### config.mk
export PLATFORM = ihp-sg13g2
export DESIGN_NAME = switch_buffer
export DESIGN_NICKNAME = d
export VERILOG_FILES = /design/src/rtl/switch_buffer.sv
export SDC_FILE = /design/constraint.sdc
export NUM_CORES = 1
export LEC_CHECK = 0
export BUFFER_PORTS_ARGS = -buffer_cell sg13g2_buf_2
export CORE_AREA = 30 30 190 193
export CTS_BUF_LIST = sg13g2_buf_8
export DETAILED_ROUTE_END_ITERATION = 7
export DIE_AREA = 0 0 220 223
export PLACE_DENSITY = 0.88
export SLEW_MARGIN = 20
export SYNTH_ARGS = -nofsm -noshare
export SYNTH_HDL_FRONTEND = slang
export SYNTH_SLANG_ARGS = --single-unit
### constraint.sdc
create_clock -name clk -period 4.45 [get_ports clk]
set_input_delay 0.6675 -clock clk [delete_from_list [all_inputs] [get_ports clk]]
set_output_delay 0.6675 -clock clk [all_outputs]
set_load 0.01 [all_outputs]
### src/rtl/switch_buffer.sv
// Shared flit buffer behind the switch arbiter: circular FIFO of {dest, flit}
// entries with a one-hot head valid, occupancy count and sticky error flag.

module switch_buffer_lane #(
  parameter int PW      = 3,
  parameter int PORT_ID = 0
) (
  input  logic          head_vld,
  input  logic [PW-1:0] head_dest,
  input  logic          ready,
  output logic          valid,
  output logic          fire
);
  assign valid = head_vld && (head_dest == PW'(PORT_ID));
  assign fire  = valid && ready;
endmodule

module switch_buffer #(
  parameter int PORTS_NUM = 4,
  parameter int DATA_SIZE = 32,
  parameter int DEPTH     = 4,
  localparam int NP = PORTS_NUM + 1,
  localparam int PW = $clog2(PORTS_NUM + 1),
  localparam int CW = $clog2(DEPTH) + 1
) (
  input  logic                    clk,
  input  logic                    a_rst,
  input  logic [NP*DATA_SIZE-1:0] data_in,
  input  logic                    wr_req,
  input  logic [PW-1:0]           in_port,
  input  logic [PW-1:0]           out_port,
  input  logic [NP-1:0]           r_ready_in,
  output logic [DATA_SIZE-1:0]    data_out,
  output logic [NP-1:0]           valid_out,
  output logic                    mem_is_full,
  output logic                    mem_is_empty,
  output logic [CW-1:0]           count,
  output logic                    err
);
  localparam int AW = $clog2(DEPTH);

  logic [DEPTH-1:0][PW-1:0]        dest_mem;
  logic [DEPTH-1:0][DATA_SIZE-1:0] flit_mem;
  logic [AW-1:0]                   wr_ptr, rd_ptr;
  logic [NP-1:0]                   fire;
  logic [DATA_SIZE-1:0]            wr_flit;
  logic                            pop, idx_ok, wr_ok;

  assign mem_is_empty = (count == '0);
  assign mem_is_full  = (count == CW'(DEPTH));
  assign data_out     = mem_is_empty ? '0 : flit_mem[rd_ptr];

  for (genvar p = 0; p < NP; p++) begin : g_lane
    switch_buffer_lane #(.PW(PW), .PORT_ID(p)) u_lane (
      .head_vld  (!mem_is_empty),
      .head_dest (dest_mem[rd_ptr]),
      .ready     (r_ready_in[p]),
      .valid     (valid_out[p]),
      .fire      (fire[p])
    );
  end

  assign pop = |fire;

  // Mux by comparison so an out-of-range in_port never indexes past data_in.
  always_comb begin
    wr_flit = '0;
    for (int i = 0; i < NP; i++)
      if (in_port == PW'(i)) wr_flit = data_in[i*DATA_SIZE +: DATA_SIZE];
  end

  assign idx_ok = (in_port <= PW'(PORTS_NUM)) && (out_port <= PW'(PORTS_NUM));
  assign wr_ok  = wr_req && idx_ok && (!mem_is_full || pop);

  always_ff @(posedge clk) begin
    if (a_rst) begin
      wr_ptr <= '0;
      rd_ptr <= '0;
      count  <= '0;
      err    <= 1'b0;
    end else begin
      if (wr_ok) wr_ptr <= wr_ptr + 1'b1;
      if (pop)   rd_ptr <= rd_ptr + 1'b1;
      case ({wr_ok, pop})
        2'b10:   count <= count + 1'b1;
        2'b01:   count <= count - 1'b1;
        default: count <= count;
      endcase
      if (wr_req && !wr_ok) err <= 1'b1;
    end
  end

  // Storage needs no reset; pointers and count define what is live.
  always_ff @(posedge clk) begin
    if (!a_rst && wr_ok) begin
      dest_mem[wr_ptr] <= out_port;
      flit_mem[wr_ptr] <= wr_flit;
    end
  end
endmodule

==> results_tabular.tex, run 1 <==
\begin{tabular}{lr}
\hline
Metric & Value \\
\hline
\multicolumn{2}{l}{\textbf{Drt}} \\
First-pass iteration count of the detailed router & 4 \\
Vias per Instance & about 6.0 \\
DRC & 0 \\
Remaining antenna violation count after routing & 0 \\
Wire length per cell after detailed routing & approximately 34 um \\
Via count & roughly 6400 \\
Total wire length after detailed routing & between 30000 and 40000 um \\
Drt first-iter violations & 362 \\
\multicolumn{2}{l}{\textbf{Timing}} \\
Final clock period utilization by the worst path & between 60\% and 70\% \\
Setup\_tns & 0 ns \\
Setup repair after global routing missed its margin & false \\
Top achievable clock speed & 333 MHz \\
Max-slew violation count & 0 \\
Worst-case clock skew & about 0.0076 ns \\
Normalized max-slew margin & about 82\% \\
Hold WS & 0.314 ns \\
Count of final hold-check violations & 0 \\
Worst slew pin tran & between 0.4 and 0.5 ns \\
Minimum period implied by the final worst setup slack & 3.01 ns \\
Max-fanout violation count & 1 \\
Final setup violation count & 0 \\
\multicolumn{2}{l}{\textbf{Floorplan}} \\
Die X & $\sim$220 um \\
Number of top-level pins & approximately 220 \\
Row cnt & 43 \\
Total Die Area & about 49000 um2 \\
Initial Utilization & around three fifths \\
Chip height & roughly 220 um \\
Tapcell count & 0 \\
Placeable core region & between 20000 and 30000 um2 \\
\multicolumn{2}{l}{\textbf{Finish}} \\
Multi-input combinational cell area & just under 7000 um2 \\
Fraction of final layout cells sized beyond drive strength 1 & 25.2\% \\
Register area & 7250 um2 \\
Final cell utilization of the core & around 73\% \\
Fill count & around 1100 \\
Net count of the finished layout & 1228 \\
Antenna cells & 0 \\
Area Growth Syn to Fin & 24.6\% \\
\multicolumn{2}{l}{\textbf{Synthesis}} \\
Post-synth top cells & mux2\_1 (170), dfrbpq\_1 (148), nor2b\_1 (49) \\
Number of synthesis warnings & 1 \\
Synth cell types & 27 \\
Post-synthesis register bit count & between 100 and 150 \\
Post-Syn Instances & between 600 and 700 \\
Most frequent cell after synthesis & mux2\_1 \\
Largest area contributor in the synthesized netlist & dfrbpq\_1 \\
Cell types occupying the most area after synthesis & dfrbpq\_1 (48\%), mux2\_1 (20\%), mux4\_1 (12\%), buf\_16 (3.9\%), a22oi\_1 (3.2\%) \\
Synth Area per Inst & between 20 and 25 um2 \\
Most used flip-flop cell after synthesis & dfrbpq\_1 \\
Part of the Yosys area used for sequential elements & between 40\% and 50\% \\
Post-synthesis instance area & about 15000 um2 \\
Area fraction of the dominant cell type after synthesis & slightly below 50\% \\
\multicolumn{2}{l}{\textbf{Power and ir drop}} \\
Standby leakage power & 577 nW \\
Pwr Total & roughly 5.1 mW \\
Total power density per cell area & about 270 nW/um2 \\
Maximum vdd drop & roughly 2.4 mV \\
\multicolumn{2}{l}{\textbf{Clock tree}} \\
Number of buffers created by CTS & roughly 50 \\
Clock tree sinks & around 150 \\
Number of resized instances in the post-cts repair step & 0 \\
Number of buffers added to fix hold violations after cts & 0 \\
Clock latency at the later pin of the worst-skew pair & 0.30 ns \\
Htree depth & 5 \\
Clock transition time at the flip-flop clock pins of the worst setup and hold paths & around 0.030 ns \\
Post-CTS repair timing setup buffer count & 0 \\
CTS tree & built \\
Deepest clock path buffer count & 3 \\
Master cell of the clock root buffer & buf\_8 \\
\multicolumn{2}{l}{\textbf{Placement}} \\
PortBufs & between 200 and 250 \\
Total half-perimeter wirelength after legalization and detailed placement & roughly 28000 um \\
GP Congestion & 0.622 \\
\multicolumn{2}{l}{\textbf{Global routing}} \\
Global-route wire length before repair & between 50000 and 60000 um \\
Largest net degree at the start of global routing & 17 \\
Number of antenna violations at the first check in global routing & 0 \\
Vias in the first global route & around 6800 \\
Overall global routing resource usage & 9.65\% \\
Final global-route overflow total & 0 \\
\multicolumn{2}{l}{\textbf{Worst setup path}} \\
Crit Path Max Fanout & 8 \\
Crit start category & register \\
Arrival @ worst endpoint & approximately 3.2 ns \\
Required @ worst endpoint & between 4 and 5 ns \\
Crit end category & register \\
Type of the setup path with the least slack & register to register \\
\multicolumn{2}{l}{\textbf{Outcome}} \\
Failing checks & fanout limit \\
Outcome & complete, but fails checks \\
\multicolumn{2}{l}{\textbf{Min path}} \\
HP Class & register to register \\
\multicolumn{2}{l}{\textbf{Run}} \\
Max Cap Viol & 0 \\
\hline
\end{tabular}
cell families (layout without fill, tap and decap cells):
| kind of cell | count (synthesis) | count (layout) | synth area share [%] |
|---|---|---|---|
| muxes | 216 | 216 | 32.1 |
| xor gates and xnor gates | 1 | 1 | 0.0962 |
| DFF | 148 | 148 | 48.1 |
| AOI/OAI and AO/OA | 88 | 88 | 5.94 |
| and+or+nand+nor | 106 | 106 | 6.55 |
| other | 1 | 148 | 0.0481 |
| buffers and inverters | 73 | 357 | 7.24 |
flip-flops by register name, summed over array words and instances (netlist names):
name	flops
flit_mem	128
dest_mem	12
wr_ptr	2
rd_ptr	2
count	3
err	1
layer usage:
metal,track usage (%),routed length [um],vias to the layer above,share of wire [%]
Metal1,-,-,3220,-
Metal2,25.0,19100,2955,53
Metal3,14.4,15200,193,42
Metal4,0.371,1600,0,4.5
Metal5,0,0,-,0
final timing paths:
kind / startpoint / endpoint / slack, ns / depth (start not counted)
min reg2reg: flit_mem[119] / flit_mem[119] / 0.31 / 1
max reg2reg: rd_ptr[0] / flit_mem[104] / 1.44 / 10
max: rd_ptr[0] / flit_mem[104] / 1.44 / 10
min: flit_mem[119] / flit_mem[119] / 0.31 / 1
critical path, stage by stage (launching register included):
cell	delay, ns
dfrbpq_1	0.35
buf_1	0.38
mux4_1	0.40
mux2_1	0.16
nand3b_1	0.06
nand3_1	0.25
o21ai_1	0.32
buf_1	0.23
buf_1	0.26
buf_1	0.26
mux2_1	0.22
report_power, final:
group | total, mW | internal [mW] | switching [mW]
Clock | 1.25 | 0.813 | 0.435
Combinational | 1.33 | 0.818 | 0.507
Sequential | 2.51 | 2.34 | 0.162
final cells by class:
cell class                 count  share of cell area, %
sequential                   148                   38.6
multi-input combinational    411                   35.8
timing repair buffer         282                   13.0
clock buffer                  49                   6.15
tie                          148                   5.71
inverter                      14                  0.405
clock inverter                12                  0.347
placed cells by master (no fill, tap or decap), drive strengths merged, types with 12 or more instances in the layout:
cell / synthesis / final
dfrbpq: 148 / 148
nand3: 15 / 15
tiehi: 1 / 148
mux2: 170 / 170
or2: 12 / 12
a22oi: 45 / 45
nor2b: 49 / 49
mux4: 46 / 46
buf: 59 / 331
inv: 14 / 26
o21ai: 38 / 38
per-stage QoR:
stage	instances	worst slack, ns	instance area, um2
global route	1064	1.26	18800
CTS	1064	1.51	18800
detailed placement	1003	1.54	17600
global placement	1003	1.57	17600
floorplan	780	2.64	16200
finish	1064	1.44	18800
No activity file was read; power rests on OpenSTA's default activity.
==> run 2, diff against run 1 <==
--- a/config.mk
+++ b/config.mk
@@ -6,11 +6,11 @@
 export NUM_CORES = 1
 export LEC_CHECK = 0
 export BUFFER_PORTS_ARGS = -buffer_cell sg13g2_buf_2
-export CORE_AREA = 30 30 190 193
+export CORE_AREA = 30 30 196 199
 export CTS_BUF_LIST = sg13g2_buf_8
 export DETAILED_ROUTE_END_ITERATION = 7
-export DIE_AREA = 0 0 220 223
-export PLACE_DENSITY = 0.88
+export DIE_AREA = 0 0 226 229
+export PLACE_DENSITY = 0.82
 export SLEW_MARGIN = 20
 export SYNTH_ARGS = -nofsm -noshare
 export SYNTH_HDL_FRONTEND = slang
==> constraint.sdc (replaced) <==
create_clock -name clk -period 3 [get_ports clk]
set_input_delay 0.45 -clock clk [delete_from_list [all_inputs] [get_ports clk]]
set_output_delay 0.45 -clock clk [all_outputs]
set_load 0.01 [all_outputs]
==> results_tabular.tex, run 2 (same netlist as run 1, synthesis figures left out) <==
\begin{tabular}{lr}
\hline
Metric & Value \\
\hline
\multicolumn{2}{l}{\textbf{Outcome}} \\
Failing checks & fanout limit \\
Outcome & complete, but fails checks \\
\multicolumn{2}{l}{\textbf{Timing}} \\
Max-slew violation count & 0 (unchanged) \\
Setup\_tns & 0 ns (unchanged) \\
Final setup violation count & 0 (unchanged) \\
Max-fanout violation count & 1 (unchanged) \\
Worst-case clock skew & 0.00815 ns (+0.000546 ns) \\
Setup repair after global routing missed its margin & false \\
Minimum setup slack in the final design & 0.310 ns (-1.13 ns) \\
Worst slew pin tran & 0.609 ns (+0.162 ns) \\
Count of final hold-check violations & 0 (unchanged) \\
Minimum period implied by the final worst setup slack & approximately 2.7 ns \\
Top achievable clock speed & approximately 370 MHz \\
Normalized max-slew margin & 75.7\% (-6.5 points) \\
Final clock period utilization by the worst path & 89.7\% \\
\multicolumn{2}{l}{\textbf{Global routing}} \\
Overall global routing resource usage & 9.12\% (-0.53 points) \\
Global-route wire length before repair & 51800 um (-0.70\%) \\
Largest net degree at the start of global routing & 17 (unchanged) \\
Number of antenna violations at the first check in global routing & 0 (unchanged) \\
Vias in the first global route & 6704 (-0.99\%) \\
Final global-route overflow total & 0 (unchanged) \\
\multicolumn{2}{l}{\textbf{Finish}} \\
Largest registers in the final layout & flit\_mem x128, dest\_mem x12, count x3 \\
Multi-input combinational cell area & 6740 um2 (unchanged) \\
Register area & 7250 um2 (unchanged) \\
Commonest non-fill, non-tap cell in the layout & buf\_2 \\
Antenna cells & 0 (unchanged) \\
Fill count & 1220 (+11\%) \\
Net count of the finished layout & 1231 (+0.24\%) \\
Max reg flops & 128 (unchanged) \\
Area Growth Syn to Fin & 24.8\% \\
Fraction of final layout cells sized beyond drive strength 1 & 25.3\% (+0.12 points) \\
Register ranked first by flip-flop count & flit\_mem \\
Most frequent cells in the layout & buf\_2 (218), mux2\_1 (170), dfrbpq\_1 (148), tiehi (148), buf\_1 (67) \\
\multicolumn{2}{l}{\textbf{Floorplan}} \\
Row cnt & 44 (+2.3\%) \\
Tapcell count & 0 (unchanged) \\
Initial Utilization & 54.8\% (-3.5 points) \\
Placeable core region & 27500 um2 (+6.3\%) \\
Die X & 226 um (+2.7\%) \\
Number of top-level pins & 217 (unchanged) \\
Total Die Area & 51800 um2 (+5.5\%) \\
Chip height & 229 um (+2.7\%) \\
\multicolumn{2}{l}{\textbf{Clock tree}} \\
Clock transition time at the flip-flop clock pins of the worst setup and hold paths & 0.03 ns (about the same) \\
Number of resized instances in the post-cts repair step & 0 (unchanged) \\
Htree depth & 5 (unchanged) \\
CTS tree & built \\
Number of buffers created by CTS & 49 (unchanged) \\
Master cell of the clock root buffer & buf\_8 \\
Deepest clock path buffer count & 3 (unchanged) \\
Clock latency at the later pin of the worst-skew pair & 0.31 ns (about the same) \\
Clock tree sinks & 148 (unchanged) \\
Post-CTS repair timing setup buffer count & 0 (unchanged) \\
Number of buffers added to fix hold violations after cts & 0 (unchanged) \\
\multicolumn{2}{l}{\textbf{Worst setup path}} \\
Crit end category & output pin \\
Crit start category & register \\
Crit Path Max Fanout & 8 (unchanged) \\
Required @ worst endpoint & 2.55 ns (-2.08 ns) \\
Type of the setup path with the least slack & register to output pin \\
Arrival @ worst endpoint & 2.24 ns (-0.95 ns) \\
\multicolumn{2}{l}{\textbf{Drt}} \\
DRC & 0 (unchanged) \\
Wl on Metal2 & 19400 um (+1.3\%) \\
Drt first-iter violations & 323 (-11\%) \\
Via count & 6201 (-2.6\%) \\
Vias per Instance & 5.81 (-2.9\%) \\
Amount of wire on Metal3 after detailed routing & 15400 um (+1.4\%) \\
Wire length per cell after detailed routing & 33.6 um (-0.56\%) \\
Remaining antenna violation count after routing & 0 (unchanged) \\
Total wire length after detailed routing & 35800 um (-0.28\%) \\
First-pass iteration count of the detailed router & 4 (unchanged) \\
DR WL Metal4 & 1040 um (-35\%) \\
\multicolumn{2}{l}{\textbf{Power and ir drop}} \\
Standby leakage power & 685 nW (+19\%) \\
Maximum vdd drop & 7.56 mV (+220\%) \\
Total power density per cell area & 401 nW/um2 (+48\%) \\
\multicolumn{2}{l}{\textbf{Placement}} \\
GP Congestion & 0.616 (-1.0\%) \\
Total half-perimeter wirelength after legalization and detailed placement & 29300 um (+3.6\%) \\
PortBufs & 216 (unchanged) \\
Post-place setup slack & 0.621 ns (-0.923 ns) \\
\multicolumn{2}{l}{\textbf{Min path}} \\
HP Class & input port to register \\
\multicolumn{2}{l}{\textbf{Run}} \\
Max Cap Viol & 0 (unchanged) \\
\hline
\end{tabular}
[run 2: path summary, 6_finish.rpt]
check                     from  slack (ns)             to  cells past startpoint
setup reg to reg     rd_ptr[0]        0.56  flit_mem[103]                      7
hold reg to reg   flit_mem[57]        0.32   flit_mem[57]                      1
hold / removal           a_rst        0.31      rd_ptr[1]                      2
setup / recovery     rd_ptr[0]        0.31    data_out[7]                      6
[run 2: worst max-delay path, cell delays in order (launching register included)]
cell and delay [ns]:
dfrbpq_1 0.35, buf_1 0.33, buf_1 0.35, buf_1 0.35, mux4_1 0.35, nor2b_1 0.09
buf_2 0.09
[run 2: area by class of cell]
class                      count  area share, %
inverter                      14          0.405
clock buffer                  49           6.14
clock inverter                12          0.347
sequential                   148           38.5
multi-input combinational    411           35.8
tie                          148           5.71
timing repair buffer         285           13.1
[run 2: stage by stage]
| stage | total power, mW | std cells | hold slack (ns) | instance area (um2) | util [%] |
|---|---|---|---|---|---|
| 2_1_floorplan | 5.17 | 780 | 0.298 | 16200 | - |
| 3_3_place_gp | 5.67 | 1006 | 0.308 | 17600 | 63.9 |
| 3_5_place_dp | 5.72 | 1006 | 0.311 | 17600 | 63.9 |
| 4_1_cts | 7.56 | 1067 | 0.293 | 18800 | 68.3 |
| 5_1_grt | 7.83 | 1067 | 0.288 | 18800 | 68.3 |
| 6_report | 7.54 | 1067 | 0.311 | 18800 | 68.3 |
[run 2: per-layer routing]
layer | vias up | GRT usage, % | part of all wire (%)
Metal1 | 3225 | - | -
Metal3 | 104 | 14.1 | 43
Metal4 | 0 | 0.334 | 2.9
Metal5 | - | 0 | 0
Metal2 | 2872 | 23.1 | 54
[run 2: where the power goes]
| group | internal (mW) | switching (mW) | total (mW) |
|---|---|---|---|
| Sequential | 3.48 | 0.243 | 3.72 |
| Clock | 1.21 | 0.645 | 1.85 |
| Combinational | 1.22 | 0.756 | 1.97 |
==> run 3, diff against run 2 <==
--- a/config.mk
+++ b/config.mk
@@ -5,11 +5,13 @@
 export SDC_FILE = /design/constraint.sdc
 export NUM_CORES = 1
 export LEC_CHECK = 0
+export ABC_AREA = 1
 export BUFFER_PORTS_ARGS = -buffer_cell sg13g2_buf_2
-export CORE_AREA = 30 30 196 199
+export CORE_AREA = 30 30 198 201
 export CTS_BUF_LIST = sg13g2_buf_8
+export CTS_CLUSTER_DIAMETER = 100
 export DETAILED_ROUTE_END_ITERATION = 7
-export DIE_AREA = 0 0 226 229
+export DIE_AREA = 0 0 228 231
 export PLACE_DENSITY = 0.82
 export SLEW_MARGIN = 20
 export SYNTH_ARGS = -nofsm -noshare
==> results_tabular.tex, run 3 <==
\begin{tabular}{lr}
\hline
Metric & Value \\
\hline
\multicolumn{2}{l}{\textbf{Outcome}} \\
Outcome & complete, but fails checks \\
Failing checks & fanout limit \\
\multicolumn{2}{l}{\textbf{Power and ir drop}} \\
Standby leakage power & 705 nW (+2.9\%) \\
Total power density per cell area & 361 nW/um2 (-10\%) \\
Net switching power of the design & 1.72 mW (+4.5\%) \\
Share of power burned in the clock network & 26.7\% (+2.2 points) \\
Internal portion of total power & 5.18 mW (-12\%) \\
Maximum vdd drop & 4.24 mV (-44\%) \\
Combinational group share of total power & 22.3\% (-3.8 points) \\
Pwr Total & 6.90 mW (-8.5\%) \\
Sw frac & 24.9\% (+3.1 points) \\
Power share of the sequential group & 51.0\% (+1.7 points) \\
\multicolumn{2}{l}{\textbf{Finish}} \\
Net count of the finished layout & 1682 (+37\%) \\
Largest registers in the final layout & flit\_mem x128, dest\_mem x12, count x3 \\
Most frequent cells in the layout & buf\_2 (217), nand2\_1 (213), o21ai\_1 (208), inv\_1 (164) \\
Design area & 19100 um2 (+1.6\%) \\
Fraction of final layout cells sized beyond drive strength 1 & 19.4\% (-5.9 points) \\
Max reg flops & 128 (unchanged) \\
Area Growth Syn to Fin & 23.2\% \\
Post-layout instance count excluding filler cells & 1518 (+42\%) \\
Register ranked first by flip-flop count & flit\_mem \\
Final cell utilization of the core & 67.1\% (-1.2 points) \\
Antenna cells & 0 (unchanged) \\
Commonest non-fill, non-tap cell in the layout & buf\_2 \\
\multicolumn{2}{l}{\textbf{Synthesis}} \\
Post-Syn Instances & 1069 (+69\%) \\
Synth Area per Inst & 14.5 um2 (-39\%) \\
Post-synthesis instance area & 15500 um2 (+2.9\%) \\
Area fraction of the dominant cell type after synthesis & 46.7\% (-1.3 points) \\
Post-synthesis compound-gate area fraction & 21.8\% (+16 points) \\
Most used flip-flop cell after synthesis & dfrbpq\_1 \\
Largest area contributor in the synthesized netlist & dfrbpq\_1 \\
Share of synthesized cell area in and, or, nand and nor gates & 16.6\% (+10 points) \\
Synth cell types & 27 (unchanged) \\
Most frequent cell after synthesis & nand2\_1 \\
Post-synthesis register bit count & 148 (unchanged) \\
Main combinational cell family by area after synthesis & compound AO/OA/AOI/OAI gates \\
Xor/xnor share of the synthesized area & 0.0935\% (-0.0027 points) \\
Cell types occupying the most area after synthesis & dfrbpq\_1 (47\%), o21ai\_1 (12\%), nand2\_1 (10\%), a21oi\_1 (6.0\%), inv\_1 (5.3\%) \\
Number of synthesis warnings & 1 (unchanged) \\
Multiplexer fraction of the synthesized cell area & 0\% (-32 points) \\
Part of the Yosys area used for sequential elements & 46.7\% (-1.3 points) \\
Post-synth top cells & nand2\_1 (213), o21ai\_1 (208), inv\_1 (152) \\
\multicolumn{2}{l}{\textbf{Global routing}} \\
Final global-route overflow total & 0 (unchanged) \\
Global-route wire length before repair & 57900 um (+12\%) \\
Overall global routing resource usage & 9.73\% (+0.61 points) \\
Largest net degree at the start of global routing & 17 (unchanged) \\
Number of antenna violations at the first check in global routing & 0 (unchanged) \\
Vias in the first global route & 8050 (+20\%) \\
\multicolumn{2}{l}{\textbf{Worst setup path}} \\
Count of buffer and inverter cells on the critical path & 7 (+3) \\
Crit end category & output pin \\
Worst r2r dst & flit\_mem[112] \\
Count of cells along the worst register-to-register path & 16 (+9) \\
Crit Path Max Fanout & 8 (unchanged) \\
Critical Path, Cell by Cell & buf\_1 > inv\_8 > buf\_1 > buf\_1 > buf\_1 > buf\_1 > a21oi\_1 > o21ai\_1 > a21oi\_1 > buf\_2 \\
Reg2reg start & rd\_ptr[0] \\
Type of the setup path with the least slack & register to output pin \\
Required @ worst endpoint & 2.55 ns (about the same) \\
Slowest CP cell & buf\_1 \\
Critical path's top delay family & buffers and inverters \\
Arrival @ worst endpoint & 2.00 ns (-0.24 ns) \\
Register-to-register setup slack & 0.64 ns (+0.08 ns) \\
Library cell appearing most often on the critical path & buf\_1 \\
Crit start category & register \\
Maximum single-stage delay on the critical path & 0.23 ns (-0.12 ns) \\
\multicolumn{2}{l}{\textbf{Drt}} \\
Via count & 8455 (+36\%) \\
First-pass iteration count of the detailed router & 5 (+1) \\
Remaining antenna violation count after routing & 0 (unchanged) \\
Drt first-iter violations & 539 (+67\%) \\
DRC & 0 (unchanged) \\
Vias per Instance & 5.57 (-4.2\%) \\
Total wire length after detailed routing & 39200 um (+9.6\%) \\
Wire length per cell after detailed routing & 25.8 um (-23\%) \\
\multicolumn{2}{l}{\textbf{Placement}} \\
PortBufs & 216 (unchanged) \\
Post-place setup slack & 0.691 ns (+0.0705 ns) \\
GP Congestion & 0.598 (-2.9\%) \\
Total half-perimeter wirelength after legalization and detailed placement & 32200 um (+10\%) \\
Instance area after placement & 17900 um2 (+1.7\%) \\
Placed instance count & 1457 (+45\%) \\
\multicolumn{2}{l}{\textbf{Timing}} \\
Normalized max-slew margin & 78.6\% (+2.9 points) \\
Setup\_tns & 0 ns (unchanged) \\
Worst-case clock skew & 0.00858 ns (+0.000427 ns) \\
Setup repair after global routing missed its margin & false \\
Final setup violation count & 0 (unchanged) \\
Hold WS & 0.280 ns (-0.0301 ns) \\
Minimum period implied by the final worst setup slack & 2.45 ns (-0.241 ns) \\
Worst slew pin tran & 0.537 ns (-0.0727 ns) \\
Final clock period utilization by the worst path & 81.6\% (-8.0 points) \\
Top achievable clock speed & 408 MHz (+9.9\%) \\
Minimum setup slack in the final design & 0.552 ns (+0.241 ns) \\
Max-fanout violation count & 1 (unchanged) \\
Max-slew violation count & 0 (unchanged) \\
Count of final hold-check violations & 0 (unchanged) \\
\multicolumn{2}{l}{\textbf{Floorplan}} \\
Initial Utilization & 54.5\% (-0.32 points) \\
Die X & 228 um (+0.88\%) \\
Total Die Area & 52700 um2 (+1.8\%) \\
Row cnt & 45 (+2.3\%) \\
Tapcell count & 0 (unchanged) \\
Number of top-level pins & 217 (unchanged) \\
Placeable core region & 28500 um2 (+3.5\%) \\
Chip height & 231 um (+0.87\%) \\
\multicolumn{2}{l}{\textbf{Min path}} \\
HP Class & register to register \\
Worst Min Path Start & err \\
Worst Hold Path EP & err \\
Worst Hold Depth & 2 (unchanged) \\
\multicolumn{2}{l}{\textbf{Clock tree}} \\
Number of buffers added to fix hold violations after cts & 0 (unchanged) \\
Master cell of the clock root buffer & buf\_8 \\
Clock tree sinks & 148 (unchanged) \\
Htree depth & 5 (unchanged) \\
Number of buffers created by CTS & 49 (unchanged) \\
Clock latency at the later pin of the worst-skew pair & 0.31 ns (about the same) \\
Clock transition time at the flip-flop clock pins of the worst setup and hold paths & 0.02 ns (about the same) \\
Number of resized instances in the post-cts repair step & 0 (unchanged) \\
Deepest clock path buffer count & 3 (unchanged) \\
Post-CTS repair timing setup buffer count & 0 (unchanged) \\
CTS tree & built \\
\multicolumn{2}{l}{\textbf{Run}} \\
Max Cap Viol & 0 (unchanged) \\
\hline
\end{tabular}
run 3: worst reg2reg max path: stages, from the launching register on:
cell and delay [ns]:
dfrbpq_1 0.22, buf_1 0.21, inv_8 0.06, nand2_2 0.04, nand3_1 0.11, a21oi_1 0.16
nand4_1 0.17, nand2_2 0.07, nor2_2 0.06, nand2_2 0.05, nand3_1 0.21, nor2_2 0.19
buf_1 0.20, buf_1 0.15, buf_1 0.18, nand2_1 0.08, o21ai_1 0.05
run 3: per-layer routing:
metal   vias up  global-route usage (%)  wire length, um  share of wire, %
Metal1     4367                       -                -                 -
Metal2     3748                    25.6            20900                53
Metal3      336                    14.2            15800                40
Metal4        4                   0.262             2410               6.1
Metal5        -                       0               42              0.11
run 3: how the worst max path moves through the flow:
stage,startpoint,end,slack [ns],depth (start not counted)
final,rd_ptr[0],data_out[8],0.55,10
after global routing,rd_ptr[0],data_out[8],0.36,10
after CTS,rd_ptr[0],data_out[8],0.52,10
after detailed placement,rd_ptr[0],flit_mem[112],0.69,16
after global placement,rd_ptr[0],flit_mem[112],0.76,16
after floorplan,count[0],flit_mem[64],1.45,16
run 3: final cells by class:
class	count	area, um2
sequential	148	7250
tie	148	1070
inverter	155	860
multi-input combinational	683	5970
clock inverter	12	65.3
clock buffer	49	1160
timing repair buffer	323	2750
fill	1415	9370
run 3: logic make-up after synthesis:
kind of cell,count (synthesis)
AO/OA/AOI/OAI,363
buffers and inverters,237
XOR/XNOR,1
flip-flops,148
other,1
AND/OR/NAND/NOR,319
run 3: power by group through the flow:
stage	logic, mW	clock network [mW]	registers (mW)
floorplan	1.01	0	3.50
global placement	1.50	0	3.53
detailed placement	1.53	0	3.54
CTS	1.55	1.84	3.52
global route	1.73	1.94	3.56
finish	1.54	1.84	3.52
